==> src/rtl/id_ex_stage.sv <==
// ID/EX pipeline register with load-use stall detection and EX-stage
// forwarding-select generation for the five-stage pipeline.
module id_ex_stage (
  input  logic        clk,
  input  logic        rst,
  input  logic        flush,
  input  logic [31:0] id_read1,
  input  logic [31:0] id_read2,
  input  logic [31:0] id_instru,
  input  logic [31:0] id_pc4,
  input  logic        id_RegWrite,
  input  logic        id_MemtoReg,
  input  logic        id_MemRead,
  input  logic        id_MemWrite,
  input  logic        id_ALUSrc,
  input  logic        id_RegDst,
  input  logic [3:0]  id_ALUcontrol,
  input  logic        ex_mem_RegWrite,
  input  logic [4:0]  ex_mem_rd,
  input  logic        mem_wb_RegWrite,
  input  logic [4:0]  mem_wb_rd,
  output logic        stall,
  output logic [31:0] ex_read1,
  output logic [31:0] ex_read2,
  output logic [31:0] ex_instru,
  output logic [31:0] ex_pc4,
  output logic        ex_RegWrite,
  output logic        ex_MemtoReg,
  output logic        ex_MemRead,
  output logic        ex_MemWrite,
  output logic        ex_ALUSrc,
  output logic [3:0]  ex_ALUcontrol,
  output logic [4:0]  ex_rd,
  output logic [4:0]  ex_rs,
  output logic [4:0]  ex_rt,
  output logic [1:0]  c_data1_src,
  output logic [1:0]  c_data2_src,
  output logic [1:0]  c_store_src
);

  typedef struct packed {
    logic [31:0] read1;
    logic [31:0] read2;
    logic [31:0] instru;
    logic [31:0] pc4;
    logic        reg_write;
    logic        memto_reg;
    logic        mem_read;
    logic        mem_write;
    logic        alu_src;
    logic [3:0]  alu_control;
    logic [4:0]  rd;
    logic [4:0]  rs;
    logic [4:0]  rt;
  } id_ex_t;

  id_ex_t     pipe_d;
  id_ex_t     pipe_q;
  logic       stall_s;
  logic [4:0] id_rs_s;
  logic [4:0] id_rt_s;

  // EX/MEM wins over MEM/WB; register 0 is hard-wired and never forwarded.
  function automatic logic [1:0] fwd_sel(
    input logic [4:0] src,
    input logic       exm_we,
    input logic [4:0] exm_rd,
    input logic       mwb_we,
    input logic [4:0] mwb_rd
  );
    if (exm_we && (exm_rd != 5'd0) && (exm_rd == src)) begin
      return 2'b10;
    end else if (mwb_we && (mwb_rd != 5'd0) && (mwb_rd == src)) begin
      return 2'b01;
    end else begin
      return 2'b00;
    end
  endfunction

  assign id_rs_s = id_instru[25:21];
  assign id_rt_s = id_instru[20:16];

  // Load-use hazard: the load in EX targets a source of the ID instruction.
  always_comb begin
    stall_s = 1'b0;
    if (pipe_q.mem_read && (pipe_q.rd != 5'd0) && !flush &&
        ((pipe_q.rd == id_rs_s) || (pipe_q.rd == id_rt_s))) begin
      stall_s = 1'b1;
    end else begin
      stall_s = 1'b0;
    end
  end

  // Next register contents: a fully zeroed bubble or the decoded ID values.
  always_comb begin
    pipe_d = '0;
    if (flush || stall_s) begin
      pipe_d = '0;
    end else begin
      pipe_d.read1       = id_read1;
      pipe_d.read2       = id_read2;
      pipe_d.instru      = id_instru;
      pipe_d.pc4         = id_pc4;
      pipe_d.reg_write   = id_RegWrite;
      pipe_d.memto_reg   = id_MemtoReg;
      pipe_d.mem_read    = id_MemRead;
      pipe_d.mem_write   = id_MemWrite;
      pipe_d.alu_src     = id_ALUSrc;
      pipe_d.alu_control = id_ALUcontrol;
      pipe_d.rd          = id_RegDst ? id_instru[15:11] : id_instru[20:16];
      pipe_d.rs          = id_rs_s;
      pipe_d.rt          = id_rt_s;
    end
  end

  // Pipeline register with synchronous reset.
  always_ff @(posedge clk) begin
    if (rst) begin
      pipe_q <= '0;
    end else begin
      pipe_q <= pipe_d;
    end
  end

  // Forwarding selects; the immediate operand path is never overridden.
  always_comb begin
    c_data1_src = fwd_sel(pipe_q.rs, ex_mem_RegWrite, ex_mem_rd, mem_wb_RegWrite, mem_wb_rd);
    c_store_src = fwd_sel(pipe_q.rt, ex_mem_RegWrite, ex_mem_rd, mem_wb_RegWrite, mem_wb_rd);
    if (pipe_q.alu_src) begin
      c_data2_src = 2'b00;
    end else begin
      c_data2_src = c_store_src;
    end
  end

  assign stall         = stall_s;
  assign ex_read1      = pipe_q.read1;
  assign ex_read2      = pipe_q.read2;
  assign ex_instru     = pipe_q.instru;
  assign ex_pc4        = pipe_q.pc4;
  assign ex_RegWrite   = pipe_q.reg_write;
  assign ex_MemtoReg   = pipe_q.memto_reg;
  assign ex_MemRead    = pipe_q.mem_read;
  assign ex_MemWrite   = pipe_q.mem_write;
  assign ex_ALUSrc     = pipe_q.alu_src;
  assign ex_ALUcontrol = pipe_q.alu_control;
  assign ex_rd         = pipe_q.rd;
  assign ex_rs         = pipe_q.rs;
  assign ex_rt         = pipe_q.rt;

endmodule

==> config.mk <==
export PLATFORM = asap7
export DESIGN_NAME = id_ex_stage
export DESIGN_NICKNAME = d
export VERILOG_FILES = /design/src/rtl/id_ex_stage.sv
export SDC_FILE = /design/constraint.sdc
export NUM_CORES = 1
export LEC_CHECK = 0
export ABC_CLOCK_PERIOD_IN_PS = 250
export BUFFER_PORTS_ARGS = -buffer_cell BUFx2_ASAP7_75t_R
export CORE_MARGIN = 3
export CORE_UTILIZATION = 45
export CORNER = BC
export CTS_CLUSTER_DIAMETER = 5
export CTS_CLUSTER_SIZE = 20
export DETAILED_ROUTE_END_ITERATION = 8
export PLACE_DENSITY = 0.79
export SYNTH_ARGS = -nofsm -noshare
export SYNTH_HDL_FRONTEND = slang
export SYNTH_SLANG_ARGS = --single-unit
==> constraint.sdc <==
# times in ps, capacitances in fF
create_clock -name clk -period 250 [get_ports clk]
set_input_delay 12.5 -clock clk [delete_from_list [all_inputs] [get_ports clk]]
set_output_delay 12.5 -clock clk [all_outputs]
set_load 2 [all_outputs]
==> reports/results.tsv, run 1 <==
stage	metric	value	unit
outcome	status	finished, violations left	
outcome	violations	hold timing, setup timing	
setup_path	cp_max_fo	51	
min_path	hold_path_depth	5	
job	cap_violations	0	
floorplanning	core	158	um^2
setup_path	worstPathArrival	304	ps
grt	grt_pass1_vias	6545	
pwr	power	2.29	mW
sta	setup_viol	3	
clock_network	tritoncts	built	
sta	hold_slack	-6.10	ps
synthesis	yosys.area.top_type	DFFHQNx1	
detailed_routing	drt_pass1_iterations	4	
setup_path	reg2reg_depth	8	
setup_path	r2r_slack	-2	ps
sta	worst_pin_slew	93.0	ps
clock_network	numCtsBuffers	17	
synthesis	synth_top_area_share	56.2	%
sta	relSlewSlack	70.9	%
synthesis	syn_area_per_cell	0.138	um^2
synthesis	synthesis.area	73.6	um^2
pwr	p_switching	0.544	mW
min_path	hold_end	ex_pc4[9]	
detailed_routing	wire_per_inst	2.54	um
pwr	power_frac_comb	16.7	%
detailed_routing	drc	0	
setup_path	cpPeakStageDelay	46	ps
floorplanning	dieArea	353	um^2
detailed_routing	vias	7889	
detailed_routing	totalWireLength	3.45	mm
synthesis	synth-seq-cells	142	
place	gp_congestion	0.544	
clock_network	path_clk_slew	14	ps
detailed_routing	antenna_left	0	
setup_path	cp-startpoint	ex_rd[1]	
grt	grt.overflow.total	0	
pwr	seq_power_share	39.6	%
floorplanning	start_util	46.5	%
floorplanning	die_h	18.8	um
sta	fin_crit	252	ps
setup_path	crit_slowest_cell	DFFHQNx1	
grt	grt_use_total	9.23	%
synthesis	yosysUniqueCellTypes	19	
pwr	p_clk_share	43.8	%
synthesis	yosysSeqAreaShare	56.2	%
setup_path	cp_cell_sequence	BUFx3 > AND5x1 > OR3x1 > AO21x2 > BUFx3 > BUFx24 > AND3x2 > BUFx2	
sta	drv_slew	0	
sta	min_period_over_period	101	%
sta	fin_skew	3.43	ps
pwr	p_int	1.75	mW
sta	finalHoldViolCount	112	
final_layout	area_delta_synth_final	80.8	%
synthesis	syn-instance-count	532	
final_layout	final_nets	1406	
floorplanning	rows	46	
sta	worst_slack	-2.28	ps
clock_network	htreeDepth	4	
setup_path	cpMostUsedCell	BUFx3	
pwr	p_leak	87.5	nW
setup_path	worstReg2RegStart	ex_rd[1]	
grt	grt_pass1_wl	3.87	mm
synthesis	synth.yosys.warnings	1	
place	placed_cell_area	95.8	um^2
detailed_routing	vias_per_cell	5.81	
final_layout	fill_cells	519	
floorplanning	io_pins	312	
pwr	swShare	23.7	%
pwr	ir_drop	6.86	mV
final_layout	antenna_cells	0	
place	numPortBuffers	311	
setup_path	critical_path_required	302	ps
sta	timing.fmax	3960	MHz
synthesis	yosys-top-cells-area	DFFHQNx1, AND3x2, AND3x1, INVx1, XOR2x2	
clock_network	clockRootBuffer	BUFx4	
floorplanning	die_x	18.8	um
pwr	p_per_area	17200	mW/mm^2
detailed_routing	dr.first_iter.drc_count	156	
setup_path	crit_path_end_kind	flip-flop	
setup_path	setup.worst_path.start_class	flip-flop	
synthesis	synthesis.nets	685	
min_path	hold_class	input port to flip-flop	
min_path	hold_start	id_pc4[9]	
place	dp_slack	41.1	ps
sta	finalSetupTns	-4.04	ps
final_layout	layout-drive-gt1-share	69.9	%
final_layout	design_area	133	um^2
clock_network	clock-sinks	142	
clock_network	clockBufferDepth	2	
clock_network	clock_latency	61	ps
setup_path	path_class	flip-flop to flip-flop	
setup_path	rr_endpoint	ex_pc4[19]	
place	dp.final_hpwl	2.03	mm
grt	grt_start_max_net_pins	52	
## cells in the final DEF, fill, tap and decap left out, types with 2 or more instances in the layout
cell	count
BUFx12	6
INVx1	146
AND2x2	6
AO21x1	5
BUFx6f	3
BUFx3	10
INVx5	3
AND3x2	70
DFFHQNx1	142
AND5x1	4
BUFx10	16
BUFx4	2
NAND2x1	2
INVx3	2
XOR2x2	20
OA21x2	2
BUFx2	727
OR5x1	2
BUFx24	2
AND3x1	74
XNOR2x2	10
AND4x1	3
OR4x1	2
## critical path, delay by kind of cell (launching register included)
family                 cells  cell delay [ps]
buffers and inverters      4               83
and+or+nand+nor            3               73
DFF                        1               46
AOI/OAI and AO/OA          1               18
## kinds of logic after synthesis
group           count (synthesis)  share of synthesized area (%)
flops                         142                           56.2
xor+xnor                       30                           6.54
buf+inv                       187                           14.9
simple gates                  165                           21.3
compound gates                  8                          0.990
## worst max-delay path by stage
stage                         endpoint  slack, ps  depth (start not counted)
after floorplan           ex_instru[0]         65                          7
after global placement           stall         42                          6
after detailed placement         stall         41                          6
after CTS                        stall        0.6                          6
after global routing             stall         -2                          6
final                       ex_pc4[19]         -2                          8
## stage by stage
stage | util, % | cells
after floorplan | - | 532
after global placement | 60.5 | 903
after detailed placement | 60.5 | 903
after CTS | 73.4 | 1127
after global routing | 84.1 | 1358
final | 84.1 | 1358
## final cells by class
cell class | count | area (um^2) | share of cell area [%]
timing repair buffer | 743 | 55.1 | 41.4
sequential | 142 | 41.4 | 31.1
multi-input combinational | 203 | 21.3 | 16.0
inverter | 146 | 6.39 | 4.80
clock buffer | 25 | 5.32 | 4.00
tap | 92 | 2.68 | 2.02
clock inverter | 7 | 0.889 | 0.668
## routing by layer
| layer | wire length (um) | up-vias | part of all wire, % | global-route usage [%] |
|---|---|---|---|---|
| M7 | 0 | - | 0 | 0 |
| M6 | 3 | 0 | 0.087 | 0 |
| M5 | 303 | 2 | 8.8 | 6.28 |
| M4 | 567 | 178 | 16 | 8.25 |
| M3 | 1620 | 701 | 47 | 16.9 |
| M2 | 952 | 3965 | 28 | 14.6 |
| M1 | - | 3043 | - | - |
## sequential cells by signal, summed over array words and instances, names as in the netlist
| signal | cells |
|---|---|
| ex_rd | 5 |
| ex_MemWrite | 1 |
| ex_instru | 32 |
| ex_ALUSrc | 1 |
| ex_MemtoReg | 1 |
| ex_pc4 | 32 |
| ex_read2 | 32 |
| ex_RegWrite | 1 |
| ex_read1 | 32 |
| ex_ALUcontrol | 4 |
| ex_MemRead | 1 |
## power groups by stage
| stage | clock network (mW) | logic, mW | registers, mW |
|---|---|---|---|
| after global routing | 1.03 | 0.395 | 0.907 |
| after floorplan | 0 | 0.125 | 0.928 |
| final | 1.00 | 0.382 | 0.906 |
| after global placement | 0 | 0.235 | 0.929 |
| after CTS | 0.994 | 0.297 | 0.905 |
| after detailed placement | 0 | 0.236 | 0.929 |
## cells in the mapped netlist, drive strengths merged
cell / count
XOR2: 20
INV: 146
NAND2: 2
AND2: 6
AO21: 6
OR3: 1
NOR2: 1
OR5: 2
XNOR2: 10
AND5: 4
BUF: 41
AND3: 144
AND4: 3
OR4: 2
DFFHQN: 142
OA21: 2
## repair_timing
action | CTS | global route
setup buffers | 3 | 3
pin swaps | 1 | 2
setup endpoints to repair | 1 | 1
hold buffers | 189 | 227
cloned | 0 | 1
hold endpoints to repair | 142 | 142
resized for setup | 1 | 0
(Power assumes the default switching activity.)
==> inputs of run 2 (changes only) <==
ABC_AREA = 1   (was unset)
CELL_PAD_IN_SITES_DETAIL_PLACEMENT = 1   (was unset)
CELL_PAD_IN_SITES_GLOBAL_PLACEMENT = 1   (was unset)
CORE_UTILIZATION = 39   (was 45)
PLACE_DENSITY = unset   (was 0.79)
PLACE_DENSITY_LB_ADDON = 0.1   (was unset)
==> run 2 against run 1 <==
Against the previous run: critical path type unchanged; largest cell class unchanged; clock skew decreased by 0.54 ps; register-to-register slack improved by 9 ps; the run ends with hold timing unresolved; synthesized cell count increased by 28%; critical endpoint is now ex_pc4[0]; largest power group is now registers; final cell count increased by 19%; die area increased by 37%.
==> reports/results.tsv, run 2 <==
stage	metric	value	unit	change
clock_network	path_clk_slew	12	ps	-2 ps
final_layout	seqCellArea	41.4	um^2	unchanged
setup_path	rr_endpoint	ex_pc4[0]		
setup_path	worstReg2RegStart	ex_rd[0]		
sta	timing.fmax	4110	MHz	+3.6%
final_layout	design_area	166	um^2	+25%
sta	finalHoldViolCount	12		-89%
min_path	hold_end	ex_instru[15]		
synthesis	async_flop_share	0	%	unchanged
detailed_routing	vias_per_cell	5.39		-7.2%
sta	setup_viol	0		-3
synthesis	synth.yosys.warnings	1		unchanged
grt	grt_pass1_wl	4.56	mm	+18%
sta	worst_slack	6.53	ps	+8.81 ps
pwr	ir_drop	6.33	mV	-7.7%
floorplanning	rows	58		+26%
place	placed_cell_area	124	um^2	+30%
detailed_routing	antenna_left	0		unchanged
sta	hold_slack	-27.4	ps	-21.3 ps
setup_path	crit_path_end_kind	flip-flop		
floorplanning	dieArea	484	um^2	+37%
grt	grt_start_max_net_pins	67		+29%
synthesis	synth_most_common_cell	INVx1		
synthesis	synthesis.area	99.8	um^2	+36%
grt	grt_use_total	7.93	%	-1.3 points
outcome	violations	hold timing		
sta	finalSetupTns	0	ps	+4.04 ps
final_layout	antenna_cells	0		unchanged
place	dp.final_hpwl	2.37	mm	+17%
synthesis	synth-seq-cells	142		unchanged
floorplanning	die_h	22.0	um	+17%
final_layout	layout_common_cells	BUFx2, INVx1, DFFHQNx1		
synthesis	yosys.area.top_type	DFFHQNx1		
grt	grt.overflow.total	0		unchanged
min_path	hold_start	id_instru[15]		
floorplanning	core	249	um^2	+58%
clock_network	clock-sinks	142		unchanged
sta	min_period_over_period	97.4	%	-3.5 points
detailed_routing	vias	8682		+10%
synthesis	synthTopCellsByCount	INVx1, DFFHQNx1, NOR3x1		
synthesis	synthesis.nets	836		+22%
final_layout	layout-drive-gt1-share	64.5	%	-5.4 points
final_layout	multiInputGateArea	41.4	um^2	+94%
min_path	hold_class	input port to flip-flop		
final_layout	final_common_cell	BUFx2		
job	cap_violations	0		unchanged
pwr	p_leak	94.4	nW	+7.9%
clock_network	numCtsBuffers	17		unchanged
setup_path	path_class	flip-flop to flip-flop		
synthesis	syn-instance-count	683		+28%
synthesis	ys.flop_type	DFFHQNx1		
setup_path	r2r_slack	7	ps	+9 ps
clock_network	clock_latency	61	ps	about the same
clock_network	clockBufferDepth	2		unchanged
synthesis	synth_top_area_share	41.5	%	-15 points
sta	drv_slew	0		unchanged
setup_path	worstPathArrival	300	ps	-5 ps
sta	fin_skew	2.89	ps	-0.540 ps
place	numPortBuffers	311		unchanged
final_layout	fin_cells	1611		+19%
pwr	power	2.32	mW	+1.2%
synthesis	yosysSeqAreaShare	41.5	%	-15 points
final_layout	utilization	66.5	%	-18 points
synthesis	yosys-top-cells-area	DFFHQNx1, NOR3x2, INVx1, NOR3x1, XNOR2x2		
floorplanning	io_pins	312		unchanged
detailed_routing	wire_per_inst	2.56	um	+0.90%
final_layout	area_delta_synth_final	66.3	%	
synthesis	yosysUniqueCellTypes	20		+1
sta	rsz0062_at_grt	no		
pwr	p_per_area	14000	mW/mm^2	-19%
sta	relSlewSlack	46.8	%	-24 points
detailed_routing	drc	0		unchanged
outcome	status	finished, violations left		
clock_network	tritoncts	built		
setup_path	reg2reg_depth	7		-1
place	post-place-cells	1083		+20%
detailed_routing	drt_pass1_iterations	4		unchanged
detailed_routing	dr.first_iter.drc_count	122		-22%
sta	fin_crit	243	ps	-8.81 ps
detailed_routing	totalWireLength	4.13	mm	+20%
synthesis	syn_area_per_cell	0.146	um^2	+5.6%
floorplanning	die_x	22.0	um	+17%
setup_path	critical_path_required	306	ps	+4 ps
grt	grt_pass1_vias	7515		+15%
setup_path	setup.worst_path.start_class	flip-flop		
min_path	hold_path_depth	3		-2
clock_network	clockRootBuffer	BUFx4		
final_layout	fill_cells	2070		+300%
setup_path	cp_max_fo	66		+29%
place	gp_congestion	0.529		-2.7%
floorplanning	start_util	40.0	%	-6.5 points
sta	worst_pin_slew	170	ps	+77.3 ps
place	dp_slack	43.9	ps	+2.72 ps
final_layout	final_nets	1636		+16%
clock_network	htreeDepth	4		unchanged
==> run 2: critical path: stages (launching register included) <==
cell	delay, ps
DFFHQNx1	47
XNOR2x2	30
NOR2x1	10
NAND3x1	9
AOI21x1	16
BUFx24	29
NOR3x1	24
BUFx2	20
==> run 2: what timing repair did <==
action | in CTS | in global routing
endpoints found under the setup margin | 0 | 29
setup buffers | 0 | 2
gates resized for setup | 0 | 1
hold endpoints to repair | 142 | 86
hold buffers | 224 | 271
==> run 2: layer usage <==
layer	vias up	GRT usage (%)	routed length, um
M7	-	0	0
M6	0	0	0
M5	0	5.73	399
M4	220	6.61	468
M3	531	14.7	2030
M2	4493	12.5	1230
M1	3438	-	-
==> run 2: cell families (layout without fill, tap and decap cells) <==
kind of cell / count (synthesis) / count (layout) / synth area share, %
flip-flops: 142 / 142 / 41.5
buffers and inverters: 324 / 1136 / 17.1
AND/OR/NAND/NOR: 177 / 177 / 35.5
XOR/XNOR: 30 / 30 / 4.82
AO/OA/AOI/OAI: 10 / 10 / 1.05
==> run 2: worst max path at each step <==
stage          slack, ps  cells past startpoint      from      endpoint
2_1_floorplan         68                      8  ex_rd[4]    ex_pc4[10]
6_report               7                      7  ex_rd[0]     ex_pc4[0]
3_3_place_gp          41                      6  ex_rd[2]  ex_read1[21]
3_5_place_dp          44                      6  ex_rd[2]  ex_read1[26]
4_1_cts                5                      6  ex_rd[2]         stall
5_1_grt                2                      7  ex_rd[2]         stall
==> run 2: where the power goes <==
part	leakage (nW)	switching, mW	internal, mW
logic	66.4	0.224	0.286
registers	23.1	0.0156	0.890
clock network	4.86	0.387	0.515
total	94.4	0.627	1.69
==> run 2: layout make-up <==
cell class | instances | area share, %
clock buffer | 21 | 2.62
clock inverter | 10 | 0.676
inverter | 281 | 7.40
multi-input combinational | 217 | 24.9
sequential | 142 | 24.9
tap | 116 | 2.04
timing repair buffer | 824 | 37.4
